[src/rtl/uart_rx_vaaman.sv]
// UART receiver: 2-FF synchronised input, mid-bit sampling, optional parity; strobes one cycle after the stop sample.
// No backpressure: o_rx_valid/o_parity_err/o_frame_err are single-cycle strobes that the consumer must catch.
module uart_rx_vaaman #(
    parameter int CLKS_PER_BIT = 434,
    parameter int DATA_BITS    = 8,
    parameter int PARITY       = 0
) (
    input  logic                 i_clk,
    input  logic                 i_rst,
    input  logic                 i_rx,
    output logic [DATA_BITS-1:0] o_rx_data,
    output logic                 o_rx_valid,
    output logic                 o_parity_err,
    output logic                 o_frame_err,
    output logic                 o_busy,
    output logic                 o_led
);
    localparam int CW   = $clog2(CLKS_PER_BIT);
    localparam int BW   = $clog2(DATA_BITS);
    localparam int HALF = CLKS_PER_BIT / 2;
    localparam logic [CW-1:0] HALF_M1 = CW'(HALF - 1);
    localparam logic [CW-1:0] BIT_M1  = CW'(CLKS_PER_BIT - 1);
    localparam logic [BW-1:0] LAST    = BW'(DATA_BITS - 1);

    typedef enum logic [2:0] {S_IDLE, S_START, S_DATA, S_PARITY, S_STOP} state_t;

    state_t               state, state_n;
    logic                 rx_m, rx_s, rx_prev;
    logic [CW-1:0]        cnt, cnt_n;
    logic [BW-1:0]        bit_idx, bit_n;
    logic [DATA_BITS-1:0] shreg, shreg_n;
    logic                 par_err, par_err_n;
    logic [DATA_BITS-1:0] data_n;
    logic                 valid_n, perr_n, ferr_n, led_n;

    always_ff @(posedge i_clk or posedge i_rst) begin
        if (i_rst) begin
            rx_m         <= 1'b1;
            rx_s         <= 1'b1;
            rx_prev      <= 1'b1;
            state        <= S_IDLE;
            cnt          <= '0;
            bit_idx      <= '0;
            shreg        <= '0;
            par_err      <= 1'b0;
            o_rx_data    <= '0;
            o_rx_valid   <= 1'b0;
            o_parity_err <= 1'b0;
            o_frame_err  <= 1'b0;
            o_led        <= 1'b0;
        end else begin
            rx_m         <= i_rx;
            rx_s         <= rx_m;
            rx_prev      <= rx_s;
            state        <= state_n;
            cnt          <= cnt_n;
            bit_idx      <= bit_n;
            shreg        <= shreg_n;
            par_err      <= par_err_n;
            o_rx_data    <= data_n;
            o_rx_valid   <= valid_n;
            o_parity_err <= perr_n;
            o_frame_err  <= ferr_n;
            o_led        <= led_n;
        end
    end

    always_comb begin
        state_n   = state;
        cnt_n     = cnt + CW'(1);
        bit_n     = bit_idx;
        shreg_n   = shreg;
        par_err_n = par_err;
        data_n    = o_rx_data;
        valid_n   = 1'b0;
        perr_n    = 1'b0;
        ferr_n    = 1'b0;
        led_n     = o_led;
        case (state)
            S_IDLE: begin
                cnt_n = '0;
                // Needs a high-to-low transition, so a held-low break never starts a frame.
                if (rx_prev && !rx_s) state_n = S_START;
            end
            S_START: begin
                if (cnt == HALF_M1) begin
                    cnt_n     = '0;
                    bit_n     = '0;
                    par_err_n = 1'b0;
                    state_n   = rx_s ? S_IDLE : S_DATA;
                end
            end
            S_DATA: begin
                if (cnt == BIT_M1) begin
                    cnt_n   = '0;
                    shreg_n = {rx_s, shreg[DATA_BITS-1:1]};
                    if (bit_idx == LAST) state_n = (PARITY != 0) ? S_PARITY : S_STOP;
                    else                 bit_n   = bit_idx + BW'(1);
                end
            end
            S_PARITY: begin
                if (cnt == BIT_M1) begin
                    cnt_n     = '0;
                    par_err_n = (^shreg) ^ rx_s ^ (PARITY == 1);
                    state_n   = S_STOP;
                end
            end
            S_STOP: begin
                // Return to IDLE mid-stop-bit so a following start edge is not missed.
                if (cnt == BIT_M1) begin
                    cnt_n   = '0;
                    state_n = S_IDLE;
                    if (rx_s) begin
                        data_n  = shreg;
                        valid_n = 1'b1;
                        perr_n  = par_err;
                        led_n   = o_led ^ ~par_err;
                    end else begin
                        ferr_n  = 1'b1;
                    end
                end
            end
            default: state_n = S_IDLE;
        endcase
    end

    assign o_busy = (state != S_IDLE);
endmodule
[config.mk]
export PLATFORM = asap7
export DESIGN_NAME = uart_rx_vaaman
export DESIGN_NICKNAME = d
export VERILOG_FILES = /design/src/rtl/uart_rx_vaaman.sv
export SDC_FILE = /design/constraint.sdc
export NUM_CORES = 1
export LEC_CHECK = 0
export BUFFER_PORTS_ARGS = -buffer_cell BUFx4_ASAP7_75t_R
export CORE_MARGIN = 0.5
export CORE_UTILIZATION = 35
export CORNER = BC
export DETAILED_ROUTE_END_ITERATION = 8
export PLACE_DENSITY = 0.57
export SYNTH_ARGS = -nofsm -noshare
export SYNTH_HDL_FRONTEND = slang
export SYNTH_SLANG_ARGS = --single-unit
[constraint.sdc]
# times in ps, capacitances in fF
create_clock -name i_clk -period 240 [get_ports i_clk]
set_input_delay 24 -clock i_clk [delete_from_list [all_inputs] [get_ports i_clk]]
set_output_delay 24 -clock i_clk [all_outputs]
set_load 0.5 [all_outputs]
==> run summary <==
outcome: completed
Post CTS Setup Buffer Count: 0
global-route wire length before repair: 714 µm
Distinct cells, synth: 35
f_max: 4.39 GHz
grt peak-use layer: M2
critical path startpoint category: flop
worst slew pin tran: 109 ps
H-tree levels: 2
area grow syn2layout: 20.5%
Worst-path clk slew: 25 ps
Final TNS setup: 0 ps
reg-to-reg critical path endpoint: cnt[8]$_DFF_PP0_
Cell Pwr Density: 15,100 mW/mm²
Via density: 5.53
Layout Nets: 259
Place WS: 16.8 ps
Worst Hold Class: in -> reg
worst-path fanout max: 7
M4 Wirelength: 21 µm
power share of the sequential group: 0.365
Fillers: 429
Arr. time, crit path: 254 ps
post-layout util: 0.436
CTS tree: done
Reg2Reg Depth: 6
layout cell share with drive strength beyond 1: 0.324
Fin Clk Skew: 3.52 ps
Final Hold Viols: 0
fin crit period: 228 ps
post-synthesis instance total: 192
Switching Fraction: 0.379
Sink Count: 39
Max VDD drop: 4330 µV
Comb pwr share: 0.352
clock group share of total power: 0.283
routed wire length: 419 µm
die extent in y: 10.1 µm
Overflow after GRT: 0
post-cts gate resize count: 0
WL M2: 177 µm
CP endpoint kind: flop
Yosys reg bits: 39
grt M4 use: 0.0175
RSZ-0062 raised after global routing: no
grt M2 use: 0.123
hold endpoint: rx_m$_DFF_PP1_
DR WL/cell: 1.30 µm
Max Slew Vio Count: 0
WL M3: 208 µm
CTS buffer count: 5
Reg2Reg Launch Point: cnt[0]$_DFF_PP0_
Die Wd: 10.1 µm
Lkg Pwr: 17.9 nW
Hold Buf Count CTS: 2
io pins: 16
row count: 33
critical path type: reg -> reg
total number of vias: 1,782
Final GP Congestion: 0.511
Max-cap violations: 0
Iteration-0 DRC Markers: 36
Core Box Area: 80.8 µm²
final worst slack: 12.0 ps
ANT nets after route: 0
Pwr Total: 0.000534 W
Int Power: 0.000332 W
M3 global-route usage: 0.112
CP required: 266 ps
antenna cells: 0
GRT Overall Usage: 0.0552
sequential fraction of the synthesis area: 0.505
Slew HR: 0.658
Initial Utilization: 0.362
port bufs: 15
die footprint: 103 µm²
number of global-route vias before repair: 1,659
largest net degree at the start of global routing: 19
CTS max path bufs: 2
mapped cell area: 29.3 µm²
Skew-Pair Late Insertion Delay: 39 ps
Syn. warnings: 1
# DRC: 0
NetSw: 0.000202 W
first drt pass iteration count: 2
setup violators final: 0
HPWL after DPL: 317 µm
fin crit share: 0.950
R2R Setup Slk: 12 ps
clk root buf: BUFx2
Fin Hold WS: 10.3 ps
post-synthesis area per instance: 0.152 µm²
Min-Delay Startpoint: i_rx
Hold Path Cell Cnt: 3
[registers in the layout, summed over array words and instances, names as in the netlist]
signal and count:
cnt 9, o_rx_data 8, shreg 8, bit_idx 3, state 3, o_frame_err 1, o_led 1, o_parity_err 1
o_rx_valid 1, par_err 1, rx_m 1, rx_prev 1, rx_s 1
[kinds of logic (layout without fill, tap and decap cells)]
logic type      Yosys count  after routing  share of synthesized area
xor+xnor                 11             11                     0.0608
other cells               1             39                    0.00149
flops                    39             39                      0.505
compound gates           32             32                      0.116
simple gates             76             76                      0.249
buf+inv                  33             59                     0.0677
[layout make-up]
class / count / area (µm²) / area share
Sequential cell: 39 / 14.8 / 0.419
Inverter: 27 / 1.24 / 0.0351
Clock buffer: 7 / 0.773 / 0.0219
Multi-Input combinational cell: 119 / 12.5 / 0.353
Tap cell: 66 / 1.92 / 0.0546
Tie cell: 39 / 1.71 / 0.0484
Timing Repair Buffer: 25 / 2.38 / 0.0674
[cells in the mapped netlist]
cell type | number | area [µm²]
AND2x2 | 14 | 1.22
AND2x4 | 1 | 0.146
AND3x1 | 12 | 1.05
AND3x2 | 1 | 0.102
AND4x1 | 3 | 0.306
AND4x2 | 1 | 0.117
AND5x1 | 2 | 0.233
AND5x2 | 1 | 0.292
AO21x1 | 7 | 0.612
AO221x1 | 1 | 0.146
AO32x1 | 1 | 0.117
AOI21x1 | 7 | 0.816
BUFx12f | 1 | 0.262
BUFx2 | 1 | 0.0729
BUFx3 | 3 | 0.262
BUFx6f | 1 | 0.146
DFFASRHQNx1 | 39 | 14.8
INVx1 | 26 | 1.14
INVx5 | 1 | 0.102
NAND2x1 | 19 | 1.66
NAND2x2 | 1 | 0.146
NOR2x1 | 5 | 0.437
NOR2x2 | 1 | 0.146
OA21x2 | 11 | 1.12
OAI21x1 | 5 | 0.583
OR2x2 | 6 | 0.525
OR3x1 | 4 | 0.350
OR3x2 | 1 | 0.102
OR4x1 | 1 | 0.102
OR4x2 | 2 | 0.233
OR5x1 | 1 | 0.117
TIEHIx1 | 1 | 0.0437
XNOR2x1 | 1 | 0.175
XNOR2x2 | 6 | 0.962
XOR2x2 | 4 | 0.642
[through the flow]
stage | instance area (µm²) | instances
after global routing | 35.3 | 322
after floorplan | 30.9 | 230
after detailed placement | 34.4 | 313
after global placement | 34.4 | 313
final | 35.3 | 322
after CTS | 35.3 | 322
[cell usage in the layout (no fill, tap or decap), types with 2 or more instances in the layout]
cell / instances
OR4x2: 2
OAI21x1: 5
AND2x2: 14
AND3x1: 12
BUFx3: 8
OR2x2: 6
DFFASRHQNx1: 39
AND4x1: 3
OA21x2: 11
BUFx4: 15
NOR2x1: 5
AND5x1: 2
INVx1: 26
XNOR2x2: 6
TIEHIx1: 39
OR3x1: 4
BUFx2: 7
XOR2x2: 4
AO21x1: 7
NAND2x1: 19
AOI21x1: 7
[critical path, cell delays in order, from the launching register on]
cell         delay, ps
DFFASRHQNx1         65
OR3x2               33
OR2x2               22
OR3x1               29
OR3x1               27
XOR2x2              26
AND2x2              14
[layer usage]
| metal | vias to the layer above | share of wire |
|---|---|---|
| M1 | 708 | - |
| M2 | 1017 | 0.42 |
| M3 | 47 | 0.50 |
| M4 | 10 | 0.050 |
| M5 | 0 | 0.026 |
| M6 | 0 | 0 |
| M7 | - | 0 |
[worst max path at each step]
stage | slack [ps] | cells past startpoint | end | start
after floorplan | 29 | 7 | state[1]$_DFFE_PP0P_ | cnt[0]$_DFF_PP0_
after global placement | 19 | 6 | cnt[8]$_DFF_PP0_ | cnt[0]$_DFF_PP0_
after detailed placement | 17 | 6 | cnt[8]$_DFF_PP0_ | cnt[0]$_DFF_PP0_
after CTS | 13 | 6 | cnt[8]$_DFF_PP0_ | cnt[0]$_DFF_PP0_
after global routing | 8 | 7 | o_led$_DFFE_PP0P_ | cnt[0]$_DFF_PP0_
final | 12 | 6 | cnt[8]$_DFF_PP0_ | cnt[0]$_DFF_PP0_
[power by group through the flow]
| stage | clock network (W) | logic (W) | registers, W |
|---|---|---|---|
| finish | 0.000151 | 0.000188 | 0.000195 |
| global route | 0.000161 | 0.000197 | 0.000197 |
| CTS | 0.000156 | 0.000188 | 0.000195 |
| detailed placement | 0 | 0.000187 | 0.000200 |
| global placement | 0 | 0.000188 | 0.000200 |
| floorplan | 0 | 0.000186 | 0.000184 |
(Power assumes the default switching activity.)
